The PDK used here is ASAP7 with modified .lib files: the timing, capacitance and power values were changed, while the .lef, .gds and wire RC files are unchanged. All results below are for the modified .lib, and differ from what the original PDK gives.

## src/rtl/seqdet_pkg.sv

```systemverilog
// Shared types and limits for the parametrised serial sequence detector.
package seqdet_pkg;

    typedef enum logic {
        FILL  = 1'b0,
        ARMED = 1'b1
    } seqdet_state_t;

    localparam int SEQDET_MAX_LEN = 16;
    localparam int SEQDET_MIN_LEN = 2;

endpackage

```

## src/rtl/seqdet_sat_counter.sv

```systemverilog
// Generic saturating up-counter: counts enabled cycles and holds at all-ones.
module seqdet_sat_counter #(
    parameter int WIDTH = 8
) (
    input  logic             clk,
    input  logic             srst,
    input  logic             inc_en,
    output logic [WIDTH-1:0] count
);

    logic [WIDTH-1:0] count_reg;

    always_ff @(posedge clk) begin
        if (srst) begin
            count_reg <= '0;
        end else if (inc_en && (count_reg != {WIDTH{1'b1}})) begin
            count_reg <= count_reg + WIDTH'(1);
        end
    end

    assign count = count_reg;

endmodule

```

## src/rtl/seq_detector_param.sv

```systemverilog
// Serial pattern detector with run-time reloadable pattern and one-cycle match pulse.
// Optional saturating match counter is built when SEQDET_MATCH_COUNT_EN is defined.
module seq_detector_param
    import seqdet_pkg::*;
#(
    parameter int                 PAT_LEN = 4,
    parameter logic [PAT_LEN-1:0] PATTERN = 4'b1011,
    parameter bit                 OVERLAP = 1'b1,
    parameter int                 CNT_W   = 8
) (
    input  logic               CLK,
    input  logic               Reset,
    input  logic               x_in,
    input  logic               x_valid,
    input  logic               pat_load,
    input  logic [PAT_LEN-1:0] pat_in,
    output logic               y_out,
    output logic [CNT_W-1:0]   match_count
);

    localparam int                FILL_W    = $clog2(PAT_LEN + 1);
    localparam logic [FILL_W-1:0] FILL_FULL = FILL_W'(PAT_LEN);
    localparam logic [FILL_W-1:0] FILL_LAST = FILL_W'(PAT_LEN - 1);

    generate
        if ((PAT_LEN < SEQDET_MIN_LEN) || (PAT_LEN > SEQDET_MAX_LEN)) begin : g_len_check
            $error("seq_detector_param: PAT_LEN out of range");
        end
    endgenerate

    seqdet_state_t      state_reg, state_next;
    logic [FILL_W-1:0]  fill_reg, fill_next;
    // The oldest accepted bit is shifted out before any compare, so only PAT_LEN-1 are kept.
    logic [PAT_LEN-2:0] hist_reg, hist_next;
    logic [PAT_LEN-1:0] pat_reg, pat_next;
    logic               y_reg, y_next;

    logic [PAT_LEN-1:0] shifted;
    logic               completes;
    logic               match_hit;

    assign shifted   = {hist_reg, x_in};
    assign completes = (state_reg == ARMED) || (fill_reg == FILL_LAST);
    assign match_hit = x_valid && !pat_load && completes && (shifted == pat_reg);

    always_ff @(posedge CLK) begin
        if (Reset) begin
            state_reg <= FILL;
            fill_reg  <= '0;
            hist_reg  <= '0;
            pat_reg   <= PATTERN;
            y_reg     <= 1'b0;
        end else begin
            state_reg <= state_next;
            fill_reg  <= fill_next;
            hist_reg  <= hist_next;
            pat_reg   <= pat_next;
            y_reg     <= y_next;
        end
    end

    always_comb begin
        state_next = state_reg;
        fill_next  = fill_reg;
        hist_next  = hist_reg;
        pat_next   = pat_reg;
        y_next     = 1'b0;

        if (pat_load) begin
            pat_next   = pat_in;
            hist_next  = '0;
            fill_next  = '0;
            state_next = FILL;
        end else if (x_valid) begin
            hist_next = shifted[PAT_LEN-2:0];
            if (fill_reg != FILL_FULL) begin
                fill_next = fill_reg + FILL_W'(1);
            end
            if (completes) begin
                state_next = ARMED;
            end
            if (match_hit) begin
                y_next = 1'b1;
                // Non-overlapping mode discards the window, but the history still shifts.
                if (!OVERLAP) begin
                    fill_next  = '0;
                    state_next = FILL;
                end
            end
        end
    end

    assign y_out = y_reg;

`ifdef SEQDET_MATCH_COUNT_EN
    logic [CNT_W-1:0] cnt;

    seqdet_sat_counter #(
        .WIDTH (CNT_W)
    ) u_match_cnt (
        .clk    (CLK),
        .srst   (Reset),
        .inc_en (match_hit),
        .count  (cnt)
    );

    assign match_count = cnt;
`else
    assign match_count = '0;
`endif

endmodule

```

## config.mk

```make
export PLATFORM = asap7
export DESIGN_NAME = seq_detector_param
export DESIGN_NICKNAME = d
export VERILOG_FILES = /design/src/rtl/seqdet_pkg.sv /design/src/rtl/seqdet_sat_counter.sv /design/src/rtl/seq_detector_param.sv
export SDC_FILE = /design/constraint.sdc
export NUM_CORES = 1
export LEC_CHECK = 0
export ABC_AREA = 0
export BC_NLDM_LIB_FILES = /design/modified/asap7sc7p5t_AO_RVT_FF_nldm_211120.lib /design/modified/asap7sc7p5t_INVBUF_RVT_FF_nldm_220122.lib /design/modified/asap7sc7p5t_OA_RVT_FF_nldm_211120.lib /design/modified/asap7sc7p5t_SIMPLE_RVT_FF_nldm_211120.lib /design/modified/asap7sc7p5t_SEQ_RVT_FF_nldm_220123.lib
export BUFFER_PORTS_ARGS = -buffer_cell BUFx2_ASAP7_75t_R
export CAP_MARGIN = 20
export CORE_AREA = 2 2 6.1 6.3
export CORNER = BC
export DETAILED_ROUTE_END_ITERATION = 8
export DIE_AREA = 0 0 8.1 8.3
export GPL_TIMING_DRIVEN = 1
export PLACE_DENSITY = 0.88
export SYNTH_ARGS = -nofsm -noshare
export SYNTH_HDL_FRONTEND = slang
export SYNTH_SLANG_ARGS = --single-unit
```

## constraint.sdc

```tcl
# times in ps, capacitances in fF
create_clock -name CLK -period 470 [get_ports CLK]
set_clock_uncertainty 15 [all_clocks]
set_input_delay 117.5 -clock CLK [delete_from_list [all_inputs] [get_ports CLK]]
set_output_delay 117.5 -clock CLK [all_outputs]
set_load 2 [all_outputs]
```

## asap7_excerpts/config.mk

```make
# From asap7/config.mk (excerpt)
# A value set with ?= is a default, which the design's own settings replace.
export DONT_USE_CELLS          = *x1p*_ASAP7* *xp*_ASAP7*
export DONT_USE_CELLS          += SDF* ICG*
export MIN_ROUTING_LAYER       ?= M2
export MIN_CLK_ROUTING_LAYER   ?= M4
export MAX_ROUTING_LAYER       ?= M7
```

## asap7_excerpts/tech.lef

```lef
# From asap7/lef/asap7_tech_1x_201209.lef (excerpt)
LAYER M2
  TYPE ROUTING ;
  DIRECTION HORIZONTAL ;
  WIDTH 0.018 ;
  PITCH 0.045 0.036 ;
END M2
LAYER M3
  TYPE ROUTING ;
  DIRECTION VERTICAL ;
  PITCH 0.036 ;
  WIDTH 0.018 ;
END M3
LAYER M4
  TYPE ROUTING ;
  DIRECTION HORIZONTAL ;
  PITCH 0.048 ;
  WIDTH 0.024 ;
END M4
LAYER M5
  TYPE ROUTING ;
  DIRECTION VERTICAL ;
  PITCH 0.048 ;
  WIDTH 0.024 ;
END M5
LAYER M6
  TYPE ROUTING ;
  DIRECTION HORIZONTAL ;
  PITCH 0.064 ;
  WIDTH 0.032 ;
END M6
LAYER M7
  TYPE ROUTING ;
  DIRECTION VERTICAL ;
  PITCH 0.064 ;
  WIDTH 0.032 ;
  TYPE ROUTING ;
  DIRECTION VERTICAL ;
END M7
# From asap7/lef/asap7sc7p5t_28_R_1x_220121a.lef (excerpt)
SITE asap7sc7p5t
  CLASS CORE ;
  SIZE 0.054 BY 0.270 ;
END asap7sc7p5t
```

## asap7_excerpts/setRC.tcl

```tcl
# From asap7/setRC.tcl (excerpt)
# Resistance in kohm and capacitance in fF, per um of wire. Final timing uses extracted values instead.
set_layer_rc -layer M2 -resistance 4.62311E-02 -capacitance 1.84542E-01
set_layer_rc -layer M3 -resistance 3.63251E-02 -capacitance 1.53955E-01
set_layer_rc -layer M4 -resistance 2.03083E-02 -capacitance 1.89434E-01
set_layer_rc -layer M5 -resistance 1.93005E-02 -capacitance 1.71593E-01
set_layer_rc -layer M6 -resistance 1.18619E-02 -capacitance 1.76146E-01
set_layer_rc -layer M7 -resistance 1.25311E-02 -capacitance 1.47030E-01
set_wire_rc -signal -resistance 3.23151E-02 -capacitance 1.73323E-01
set_wire_rc -clock -resistance 5.13971E-02 -capacitance 1.44549E-01
```

## asap7_excerpts/modified/cells.lib

```liberty
/* modified .lib (not the original values) */
/* Excerpt of the modified library that the flow read. Cells: for some kinds of gate, the type with
   the most instances after synthesis (run 1). It also covers part of the worst setup path after
   synthesis (run 1). Delay tables are given for some arcs of that path, cut to the rows and columns
   near its slews and loads. Where several tables fit an arc's edges, the slowest sets its delay;
   tables that set no delay on this path are left out. Further tables are examples, with their first
   few index points only. All files have the units and conditions of the first. Everything else is
   left out. */
/* /design/modified/asap7sc7p5t_AO_RVT_FF_nldm_211120.lib (modified) */
library (asap7sc7p5t_AO_RVT_FF_nldm_211120) {
  delay_model : table_lookup;
  capacitive_load_unit (1,ff);
  leakage_power_unit : "1pW";
  time_unit : "1ps";
  voltage_unit : "1V";
  nom_voltage : 0.77;
  lu_table_template (delay_template_7x7_x1) {
    variable_1 : input_net_transition;
    variable_2 : total_output_net_capacitance;
  }
  cell (AO21x1_ASAP7_75t_R) {
    area : 0.08748;
    leakage_power () {
      value : 55.7703;
    }
    pin (Y) {
      direction : output;
      function : "(A1 * A2) + (B)";
      timing () {
        related_pin : "A1";
        timing_sense : positive_unate;
        timing_type : combinational;
        cell_rise (delay_template_7x7_x1) {
          index_1 ("5, 10");
          index_2 ("0.72, 1.44");
          values ( \
            "13.6591, 16.1789", \
            "14.6317, 17.1556" \
          );
        }
      }
    }
    pin (A1) {
      direction : input;
      capacitance : 0.520807;
    }
    pin (A2) {
      direction : input;
      capacitance : 0.532705;
    }
    pin (B) {
      direction : input;
      capacitance : 0.532949;
    }
  }
}
/* /design/modified/asap7sc7p5t_INVBUF_RVT_FF_nldm_220122.lib (modified) */
library (asap7sc7p5t_INVBUF_RVT_FF_nldm_211120) {
  lu_table_template (delay_template_7x7_x1) {
    variable_1 : input_net_transition;
    variable_2 : total_output_net_capacitance;
  }
  power_lut_template (power_template_7x7_x1) {
    variable_1 : input_transition_time;
    variable_2 : total_output_net_capacitance;
  }
  cell (BUFx2_ASAP7_75t_R) {
    area : 0.0729;
    leakage_power () {
      value : 46.9684;
    }
    pin (Y) {
      direction : output;
      function : "A";
      internal_power () {
        related_pin : "A";
        rise_power (power_template_7x7_x1) {
          index_1 ("5, 10");
          index_2 ("1.44, 2.88");
          values ( \
            "0.297405, 0.310977", \
            "0.288503, 0.300321" \
          );
        }
      }
    }
    pin (A) {
      direction : input;
      capacitance : 0.577042;
    }
  }
  cell (BUFx3_ASAP7_75t_R) {
    area : 0.08748;
    pin (Y) {
      direction : output;
      function : "A";
      timing () {
        related_pin : "A";
        timing_sense : positive_unate;
        timing_type : combinational;
        cell_rise (delay_template_7x7_x1) {
          index_1 ("10, 20");
          index_2 ("1.44, 2.88");
          values ( \
            "14.9657, 16.8465", \
            "18.0411, 19.9443" \
          );
        }
      }
    }
    pin (A) {
      direction : input;
      capacitance : 0.693513;
    }
  }
  cell (INVx1_ASAP7_75t_R) {
    area : 0.04374;
    leakage_power () {
      value : 20.8744;
    }
    pin (Y) {
      direction : output;
      function : "!A";
      timing () {
        related_pin : "A";
        timing_sense : negative_unate;
        timing_type : combinational;
        cell_rise (delay_template_7x7_x1) {
          index_1 ("5, 10");
          index_2 ("0.72, 1.44, 2.88");
          values ( \
            "8.95762, 12.3636, 19.0332", \
            "11.5067, 15.264, 21.9035" \
          );
        }
      }
    }
    pin (A) {
      direction : input;
      capacitance : 0.471764;
    }
  }
}
/* /design/modified/asap7sc7p5t_OA_RVT_FF_nldm_211120.lib (modified) */
library (asap7sc7p5t_OA_RVT_FF_nldm_211120) {
  lu_table_template (delay_template_7x7_x1) {
    variable_1 : input_net_transition;
    variable_2 : total_output_net_capacitance;
  }
  power_lut_template (power_template_7x7_x1) {
    variable_1 : input_transition_time;
    variable_2 : total_output_net_capacitance;
  }
  cell (OA211x2_ASAP7_75t_R) {
    area : 0.11664;
    leakage_power () {
      value : 95.5869;
    }
    pin (Y) {
      direction : output;
      function : "(A1 * B * C) + (A2 * B * C)";
      timing () {
        related_pin : "C";
        timing_sense : positive_unate;
        timing_type : combinational;
        when : "(A1 * !A2 * B)";
        cell_rise (delay_template_7x7_x1) {
          index_1 ("5, 10");
          index_2 ("1.44, 2.88, 5.76");
          values ( \
            "30.8808, 35.2893, 42.5999", \
            "32.0768, 36.4845, 43.795" \
          );
        }
      }
      internal_power () {
        related_pin : "C";
        when : "(!A1 * A2 * B)";
        rise_power (power_template_7x7_x1) {
          index_1 ("5, 10");
          index_2 ("1.44, 2.88, 5.76");
          values ( \
            "0.345876, 0.354917, 0.368834", \
            "0.342668, 0.351404, 0.365441" \
          );
        }
      }
    }
    pin (A1) {
      direction : input;
      capacitance : 0.422109;
    }
    pin (A2) {
      direction : input;
      capacitance : 0.444927;
    }
    pin (B) {
      direction : input;
      capacitance : 0.340873;
    }
    pin (C) {
      direction : input;
      capacitance : 0.348864;
    }
  }
}
/* /design/modified/asap7sc7p5t_SIMPLE_RVT_FF_nldm_211120.lib (modified) */
library (asap7sc7p5t_SIMPLE_RVT_FF_nldm_250407) {
  lu_table_template (delay_template_7x7) {
    variable_1 : input_net_transition;
    variable_2 : total_output_net_capacitance;
  }
  cell (AND3x1_ASAP7_75t_R) {
    area : 0.08748;
    cell_leakage_power : 36.1101;
    leakage_power () {
      value : 36.1101;
    }
    pin (Y) {
      direction : output;
      function : "(A * B * C)";
      timing () {
        related_pin : "C";
        timing_sense : positive_unate;
        timing_type : combinational;
        cell_rise (delay_template_7x7) {
          index_1 ("5, 10, 20");
          index_2 ("0.72, 1.44");
          values ( \
            "22.2747, 25.6612", \
            "23.1452, 26.5256", \
            "24.7034, 28.0951" \
          );
        }
      }
    }
    pin (A) {
      direction : input;
      capacitance : 0.476925;
    }
    pin (B) {
      direction : input;
      capacitance : 0.447086;
    }
    pin (C) {
      direction : input;
      capacitance : 0.471154;
    }
  }
  cell (NAND2x1_ASAP7_75t_R) {
    area : 0.08748;
    cell_leakage_power : 37.9719;
    leakage_power () {
      value : 37.9719;
    }
    pin (Y) {
      direction : output;
      function : "(!A) + (!B)";
      timing () {
        related_pin : "A";
        timing_sense : negative_unate;
        timing_type : combinational;
        cell_rise (delay_template_7x7) {
          index_1 ("5, 10");
          index_2 ("0.72, 1.44");
          values ( \
            "12.4855, 15.7091", \
            "15.1243, 18.3672" \
          );
        }
      }
    }
    pin (A) {
      direction : input;
      capacitance : 0.766076;
    }
    pin (B) {
      direction : input;
      capacitance : 0.76719;
    }
  }
  cell (NOR2x2_ASAP7_75t_R) {
    area : 0.1458;
    cell_leakage_power : 43.1217;
    leakage_power () {
      value : 43.1217;
    }
    pin (Y) {
      direction : output;
      function : "(!A * !B)";
      timing () {
        related_pin : "A";
        timing_sense : negative_unate;
        timing_type : combinational;
        cell_rise (delay_template_7x7) {
          index_1 ("5, 10, 20");
          index_2 ("1.44, 2.88");
          values ( \
            "12.2252, 15.6766", \
            "14.3764, 17.948", \
            "17.1542, 21.4265" \
          );
        }
      }
    }
    pin (A) {
      direction : input;
      capacitance : 2.19264;
    }
    pin (B) {
      direction : input;
      capacitance : 2.31564;
    }
  }
  cell (OR2x2_ASAP7_75t_R) {
    area : 0.08748;
    cell_leakage_power : 56.6035;
    leakage_power () {
      value : 56.6035;
    }
    pin (Y) {
      direction : output;
      function : "(A) + (B)";
      timing () {
        related_pin : "A";
        timing_sense : positive_unate;
        timing_type : combinational;
        cell_rise (delay_template_7x7) {
          index_1 ("5, 10, 20");
          index_2 ("1.44, 2.88");
          values ( \
            "17.9975, 20.9651", \
            "19.9639, 22.9239", \
            "23.6702, 26.6301" \
          );
        }
      }
    }
    pin (A) {
      direction : input;
      capacitance : 0.413366;
    }
    pin (B) {
      direction : input;
      capacitance : 0.41187;
    }
  }
  cell (TIELOx1_ASAP7_75t_R) {
    area : 0.04374;
    cell_leakage_power : 0.624966;
    leakage_power () {
      value : 0.624966;
    }
    pin (L) {
      direction : output;
      function : "0";
    }
  }
  cell (XNOR2x2_ASAP7_75t_R) {
    area : 0.16038;
    cell_leakage_power : 114.23;
    leakage_power () {
      value : 114.23;
    }
    pin (Y) {
      direction : output;
      function : "(A * B) + (!A * !B)";
    }
    pin (A) {
      direction : input;
      capacitance : 0.746746;
    }
    pin (B) {
      direction : input;
      capacitance : 0.699895;
    }
  }
  cell (XOR2x2_ASAP7_75t_R) {
    area : 0.16038;
    pin (Y) {
      direction : output;
      function : "(A * !B) + (!A * B)";
      timing () {
        related_pin : "B";
        timing_sense : non_unate;
        timing_type : combinational;
        cell_rise (delay_template_7x7) {
          index_1 ("5, 10");
          index_2 ("1.44, 2.88");
          values ( \
            "24.9441, 27.6932", \
            "26.6617, 29.4187" \
          );
        }
      }
    }
    pin (A) {
      direction : input;
      capacitance : 0.68712;
    }
    pin (B) {
      direction : input;
      capacitance : 0.746401;
    }
  }
}
/* /design/modified/asap7sc7p5t_SEQ_RVT_FF_nldm_220123.lib (modified) */
library (asap7sc7p5t_SEQ_RVT_FF_nldm_220123) {
  lu_table_template (delay_template_7x7) {
    variable_1 : input_net_transition;
    variable_2 : total_output_net_capacitance;
  }
  power_lut_template (passive_power_template_7x1) {
    variable_1 : input_transition_time;
  }
  cell (DFFHQNx1_ASAP7_75t_R) {
    area : 0.2916;
    leakage_power () {
      value : 111.517;
    }
    pin (QN) {
      direction : output;
      function : "IQN";
      timing () {
        related_pin : "CLK";
        timing_sense : non_unate;
        timing_type : rising_edge;
        cell_rise (delay_template_7x7) {
          index_1 ("5, 10");
          index_2 ("0.72, 1.44, 2.88");
          values ( \
            "61.0964, 67.126, 76.9845", \
            "63.9433, 69.9009, 79.7707" \
          );
        }
      }
    }
    pin (CLK) {
      direction : input;
      capacitance : 0.485469;
      internal_power () {
        when : "(!D * !QN)";
        fall_power (passive_power_template_7x1) {
          index_1 ("5, 10");
          values ( \
            "0.905123, 0.897817" \
          );
        }
      }
    }
    pin (D) {
      direction : input;
      capacitance : 0.577855;
    }
    ff (IQN,IQNN) {
      clocked_on : "CLK";
      next_state : "!D";
    }
  }
}
```

The following results are with the modified .lib, not the original.
# Yosys cells after proc, flatten, opt, wreduce, memory -nomap -nowiden
# Cells that the tools add are included.
classes:
  addsub: 1
  multipliers: 0
  div: 0
  magnitude_cmp: 0
  eq_ne: 3
  shifts: 0
  mux: 1
  bitwise_logic: 1
  reduce_logical: 9
ops:
  columns: ["operator", "n"]
  rows:
  - ["4-bit equality test", 1]
  - ["2-bit AND reduction", 2]
  - ["3-bit by 1-bit adder with 3-bit output (second input constant)", 1]
  - ["3-bit by 2-bit equality test with 1-bit output (second input constant)", 1]
  - ["1-bit logical AND", 3]
  - ["3-bit != test (second input constant)", 1]
  - ["3-bit OR reduction", 1]
  - ["2-bit OR reduction", 1]
  - ["1-bit logical NOT", 1]
  - ["1-bit logical OR", 1]
  - ["1-bit two-way mux", 1]
  - ["1-bit inverter", 1]
totals:
  register_bits: 12
  latchBits: 0
  ram_bits: 0
  mem_bits_ro: 0
  out_inout_bits: 9
  word_cells: 20
  n_memories: 0

# Longest topological paths before layout
# Gate-level depths: netlist (run 1).
depth:
  word_depth: 5
  depth_mapped: 4
  mapped_depth_nobuf: 3

# Least setup slack after synthesis (run 1)
# OpenSTA, ideal clock, no wires.
synth_path:
  path_type: "input to register"
  from: "in x_in"
  to: "reg y_reg, in the netlist y_out"
  t_arrival_ps: 203.9
  setup_slack_ps: 224.0
  cell_stages: 4
  path_buffers: 1
  cell_sequence: "XOR2x2 > AND3x1 > OA211x2 > BUFx3"
synth_between:
  elab_chain_cells: 3
synth_lines:
  columns: ["element", "line_no", "text"]
  rows:
  - ["start, declared", "seq_detector_param.sv:13", "input logic x_in,"]
  - ["4-bit equality test", "seq_detector_param.sv:44", "assign match_hit = x_valid && !pat_load && completes && (shifted == pat_reg);"]
  - ["1-bit logical AND", "seq_detector_param.sv:44", null]
  - ["1-bit two-way mux", "seq_detector_param.sv:82", "if (match_hit) begin"]
  - ["end signal, assigned", "seq_detector_param.sv:58", "y_reg <= y_next;"]
  - ["end, declared", "seq_detector_param.sv:36", "logic y_reg, y_next;"]
# Every way passes these cells.
# A chain may end at the register's enable or synchronous reset.

# Worst setup path after layout (run 1)
layout_path:
  from: "reg y_reg, in the netlist y_out"
  to: "out y_out"
layout_lines:
  columns: ["element", "line_no", "text"]
  rows:
  - ["end, declared", "seq_detector_param.sv:17", "output logic y_out,"]
# No word-level cell between the ends.

# Use of the excerpt's cells after synthesis (run 1)
synth_cell_usage:
  columns: ["cell_type", "n", "area_um2"]
  rows:
  - ["DFFHQNx1", 12, 3.499]
  - ["BUFx2", 12, 0.875]
  - ["NAND2x1", 7, 0.612]
  - ["INVx1", 7, 0.306]
  - ["OA211x2", 6, 0.700]
  - ["AND3x1", 4, 0.350]
  - ["AO21x1", 4, 0.350]
  - ["XNOR2x2", 3, 0.481]
  - ["OR2x2", 3, 0.262]
  - ["XOR2x2", 1, 0.160]
  - ["NOR2x2", 1, 0.146]
  - ["BUFx3", 1, 0.087]
  - ["TIELOx1", 1, 0.044]
  - ["other types (6)", 9, 0.919]
  - ["total", 71, 8.792]

# Worst setup path after synthesis (run 1), arc by arc
# OpenSTA, ideal clock, no wires.
synth_path_start:
  path_type: "input to register"
  input_arrival_ps: 117.5
synth_arcs:
  columns: ["cell_type", "pins", "edges", "in_slew_ps", "fanout", "load_fF", "cell_delay_ps", "out_arrival_ps"]
  rows:
  - ["XOR2x2", "B->Y", "fall->rise", 0.0, 1, 0.47, 21.4, 138.9]
  - ["AND3x1", "C->Y", "rise->rise", 6.8, 1, 0.35, 20.8, 159.7]
  - ["OA211x2", "C->Y", "rise->rise", 9.5, 1, 0.69, 29.7, 189.4]
  - ["BUFx3", "A->Y", "rise->rise", 12.2, 1, 0.58, 14.5, 203.9]
synth_capture:
  t_arrival_ps: 203.9
  required_time_ps: 428.0
  setup_slack_ps: 224.0

The following results are with the modified .lib, not the original.
==> results.toml, run 1 <==
[route]
drc_errors = 0
firstDrtPassIters = 2
routed-via-count = 514
wl_per_cell_um = 1.22
viasPerCell = 4.80
drt_wl_total_um = 131
drtIter0Drc = 16
ant_nets = 0

[critical_path]
critPathKind = "reg2out"
cp.required_ps = 338
start_kind = "register"
rr_worst_depth = 3
cp_max_fo = 1
arrival_ps = 130
end_kind = "output port"

[sta]
final_hold_viol_count = 0
tightestPinTransition_ps = 57.9
fin_setup_tns_ps = 0
setup_viol = 0
min_period_over_period = 0.559
rsz0062_at_grt = "false"
drv_slew = 0
fin_ws_ps = 207
fin_crit_ps = 263
timing.fmax_mhz = 3800
slew_headroom = 0.819

[floorplanning]
rows = 15
core_um2 = 16.2
die_y_um = 8.30
start_util = 0.543
die_area_um2 = 67.2
die_w_um = 8.10
ios = 18

[clocking]
ctsHoldBuffers = 0
ctsLongestPathBuffers = 2
clock_sinks = 12
cts_setup_buffers = 0
clk_pin_slew_ps = 16
ctsResizeCount = 0
htreeDepth = 1
cts_root_buffer = "BUFx2"
cts_tree = "built"
cts_made_buffers = 3
clk_latency_ps = 33

[yosys]
synth-seq-area-share = 0.398
syn_area_um2 = 8.79
synth.distinct_cells = 19
avgSynthCellArea_um2 = 0.124
yosysWarnings = 1
synth_cells = 71
ys_ff_latch = 12

[flow_run]
cap_viol_max_count = 0

[finish]
final_area_um2 = 9.89
n_antenna_cell = 0
stdcell_count = 107
fillerInstances = 91
drive_above_1_share = 0.416
mostFrequentLayoutCells = "BUFx2 (12), DFFHQNx1 (12), TIELOx1 (8), INVx1 (7), NAND2x1 (7)"
area_growth_pct = 12.4
final_nets = 88
largest_reg_flops = 4

[hold_path]
hold_depth = 2
hp-class = "reg2reg"

[power_and_ir_drop]
p_leak_nw = 3.91
vdd_drop_max_uv = 1980
finalPower_mw = 0.0847
cellPowerDensity_nw_per_um2 = 8570

[place]
gp_congestion = 0.498
dpl_cell_area_um2 = 9.67
placed_cells = 104
dp_hpwl_um = 114
port_buffers = 9
place_ws_ps = 203

[global_routing]
grt_overflow = 0
grtUsageTotal = 0.0264
grt_first_pass_wirelength_um = 226
grt_max_degree = 9
grt_pass1_vias = 515

[status]
outcome = "finished clean"
[Yosys cell counts]
cell      number  area (um^2)
BUFx2         12        0.875
XNOR2x2        3        0.481
OR3x1          1       0.0875
BUFx3          1       0.0875
OR2x2          3        0.262
NOR2x2         1        0.146
AND3x1         4        0.350
NOR2x1         1       0.0875
AND4x1         1        0.102
TIELOx1        1       0.0437
XOR2x2         1        0.160
OA31x2         1        0.219
INVx1          7        0.306
OA21x2         3        0.306
NAND2x1        7        0.612
INVx2          2        0.117
DFFHQNx1      12         3.50
OA211x2        6        0.700
AO21x1         4        0.350
[kinds of logic after synthesis]
family                 count (synthesis)  share of synthesized area
buffers and inverters                 22                      0.158
flip-flops                            12                      0.398
XOR/XNOR                               4                     0.0730
other                                  1                    0.00498
AND/OR/NAND/NOR                       18                      0.187
AO/OA/AOI/OAI                         14                      0.179
[worst max-delay path: stages, from the launching register on]
cell	delay (ps)
DFFHQNx1	65
INVx1	12
BUFx2	20
[where the power goes]
| group | internal (mW) | switching (mW) |
|---|---|---|
| clock network | 0.0113 | 0.0113 |
| logic | 0.00734 | 0.00433 |
| registers | 0.0493 | 0.000983 |
| total | 0.0680 | 0.0167 |
[final cells by class]
cell class | count | area, um^2 | area share
well taps | 30 | 0.875 | 0.0885
clock buffers | 3 | 0.219 | 0.0221
inverters | 9 | 0.423 | 0.0428
multi-input cells | 36 | 3.86 | 0.391
flip-flops and latches | 12 | 3.50 | 0.354
repair buffers | 9 | 0.656 | 0.0664
tie cells | 8 | 0.350 | 0.0354
[routing by layer]
metal	up-vias	wire length, um	track usage	share of wire
M7	-	0	0	0
M6	0	0	0	0
M5	0	10	0.0212	0.076
M4	8	15	0.0150	0.11
M3	25	53	0.0436	0.40
M2	259	51	0.0519	0.39
M1	222	-	-	-
[worst paths after layout]
kind	from	end	slack, ps
worst max-delay path	y_out$_SDFF_PP0_	y_out	207
worst min-delay path	pat_reg[1]$_SDFFE_PP1P_	pat_reg[1]$_SDFFE_PP1P_	60
worst max register to register	fill_reg[0]$_SDFFE_PP0P_	fill_reg[2]$_SDFFE_PP0P_	263
worst min register to register	pat_reg[1]$_SDFFE_PP1P_	pat_reg[1]$_SDFFE_PP1P_	60
[stage by stage]
step           hold slack, ps  utilization
2_1_floorplan            55.7            -
3_3_place_gp             58.0        0.597
3_5_place_dp             60.8        0.597
4_1_cts                  61.1        0.611
5_1_grt                  62.4        0.611
6_report                 60.3        0.611
No activity file was read; power rests on OpenSTA's default activity.
==> run 2, diff against run 1 <==
Settings changed: CORE_AREA 2 2 6.1 6.3 to unset, CORE_MARGIN set to 2, CORE_UTILIZATION set to 46, DIE_AREA 0 0 8.1 8.3 to unset, PLACE_DENSITY 0.88 to 0.81.
Clock period 470 ps to 220 ps, I/O delays scaled along.
The following results are with the modified .lib, not the original.
==> run 2 against run 1 <==
Against the previous run: worst hold slack got worse by 46 ps; clock power increased to 3.4 times the previous value; non-clock buffer count grew 1; design area rose by 2.7%; core utilization shrank 2.3 points; largest power group unchanged; highest routed layer unchanged.
==> results.toml, run 2 (synthesized netlist as in run 1, its figures left out) <==
[status]
outcome = "finished clean"

[finish]
final_nets = 89
post-route-util = 0.587
mostFrequentLayoutCells = "BUFx2 (12), DFFHQNx1 (12), TIELOx1 (8), INVx1 (7), NAND2x1 (7)"
fillerInstances = 94
drive_above_1_share = 0.430
n_antenna_cell = 0
largest_reg_flops = 4
area_growth_pct = 15.4
regArea_um2 = 3.50
stdcell_count = 109
multiInputGateArea_um2 = 3.86

[global_routing]
grt_first_pass_wirelength_um = 216
grt_max_degree = 9
grt_overflow = 0
grtUsageTotal = 0.0257
grt_pass1_vias = 486

[critical_path]
start_kind = "register"
cp-startpoint = "fill_reg[0]$_SDFFE_PP0P_"
critPathKind = "reg2reg"
slowest_delay_ps = 83
cp_max_fo = 4
reg2reg_from = "fill_reg[0]$_SDFFE_PP0P_"
crit_chain = "INVx1 -> AND4x1 -> OA21x2"
cp.required_ps = 228
end_kind = "register"
regToRegSetupSlack_ps = 16
slowest_stage = "DFFHQNx1"
rr_worst_depth = 3
arrival_ps = 212
rr_endpoint = "fill_reg[2]$_SDFFE_PP0P_"

[power_and_ir_drop]
finalPower_mw = 0.210
vdd_drop_max_uv = 4750
cellPowerDensity_nw_per_um2 = 20700
p_leak_nw = 4.06

[route]
ant_nets = 0
drt_wl_total_um = 128
routed-via-count = 519
firstDrtPassIters = 2
viasPerCell = 4.76
drtIter0Drc = 9
drc_errors = 0
wl_per_cell_um = 1.17

[floorplanning]
die_y_um = 8.37
start_util = 0.509
die_area_um2 = 70.1
core_um2 = 17.3
rows = 15
die_w_um = 8.37
ios = 18

[sta]
slew_headroom = 0.841
timing.fmax_mhz = 4900
fin_crit_ps = 204
setup_viol = 0
rsz0062_at_grt = "false"
whs_ps = 14.6
final_hold_viol_count = 0
drv_slew = 0
tightestPinTransition_ps = 51.0
min_period_over_period = 0.928
fin_setup_tns_ps = 0

[clocking]
clk_pin_slew_ps = 19
ctsResizeCount = 0
cts_made_buffers = 3
clk_latency_ps = 34
ctsHoldBuffers = 0
clock_sinks = 12
cts_setup_buffers = 0
ctsLongestPathBuffers = 2
htreeDepth = 1
cts_root_buffer = "BUFx2"
cts_tree = "built"

[hold_path]
hold_depth = 2
hold_start = "Reset"
hp-class = "in2reg"
holdPathEnd = "pat_reg[3]$_SDFFE_PP1P_"

[flow_run]
cap_viol_max_count = 0

[place]
port_buffers = 9
dp_hpwl_um = 111
gp_congestion = 0.480
placed_cells = 105
## run 2: changes by cell type in the layout (fill, tap and decap cells not counted)
cell   change
BUFx8      +1
BUFx3      +1
## run 2: layout make-up
class                           count  area share
Sequential cell                    12       0.345
Inverter                            9      0.0417
Tie cell                            8      0.0345
Clock buffer                        4      0.0388
Multi-Input combinational cell     36       0.381
Tap cell                           30      0.0862
Timing Repair Buffer               10      0.0733
## run 2: how the worst max path moves through the flow
| stage | to | cells after the start |
|---|---|---|
| final | fill_reg[2]$_SDFFE_PP0P_ | 3 |
| after global routing | fill_reg[2]$_SDFFE_PP0P_ | 3 |
| after CTS | y_out | 2 |
| after detailed placement | fill_reg[2]$_SDFFE_PP0P_ | 3 |
| after global placement | fill_reg[2]$_SDFFE_PP0P_ | 3 |
| after floorplan | y_out$_SDFF_PP0_ | 4 |
## run 2: stage by stage
step / cell area [um^2] / setup slack, ps
finish: 10.1 / 15.9
CTS: 10.1 / 16.1
floorplan: 9.10 / 4.26
detailed placement: 9.75 / 8.73
global placement: 9.75 / 11.2
global route: 10.1 / 9.85
## run 2: power breakdown
group	internal (mW)	switching (mW)	total (mW)
Sequential	0.105	0.00199	0.107
Clock	0.0509	0.0263	0.0771
Combinational	0.0162	0.00937	0.0255
## run 2: critical path: cells and delay by family, from the launching register on
family / cells / cell delay [ps]
compound gates: 1 / 28
buf+inv: 1 / 30
simple gates: 1 / 36
flops: 1 / 83
## run 2: metal layers
| metal | wire length (um) | track usage | up-vias |
|---|---|---|---|
| M1 | - | - | 225 |
| M2 | 47 | 0.0451 | 256 |
| M3 | 54 | 0.0430 | 25 |
| M4 | 16 | 0.0232 | 13 |
| M5 | 9 | 0.0175 | 0 |
| M6 | 0 | 0 | 0 |
| M7 | 0 | 0 | - |
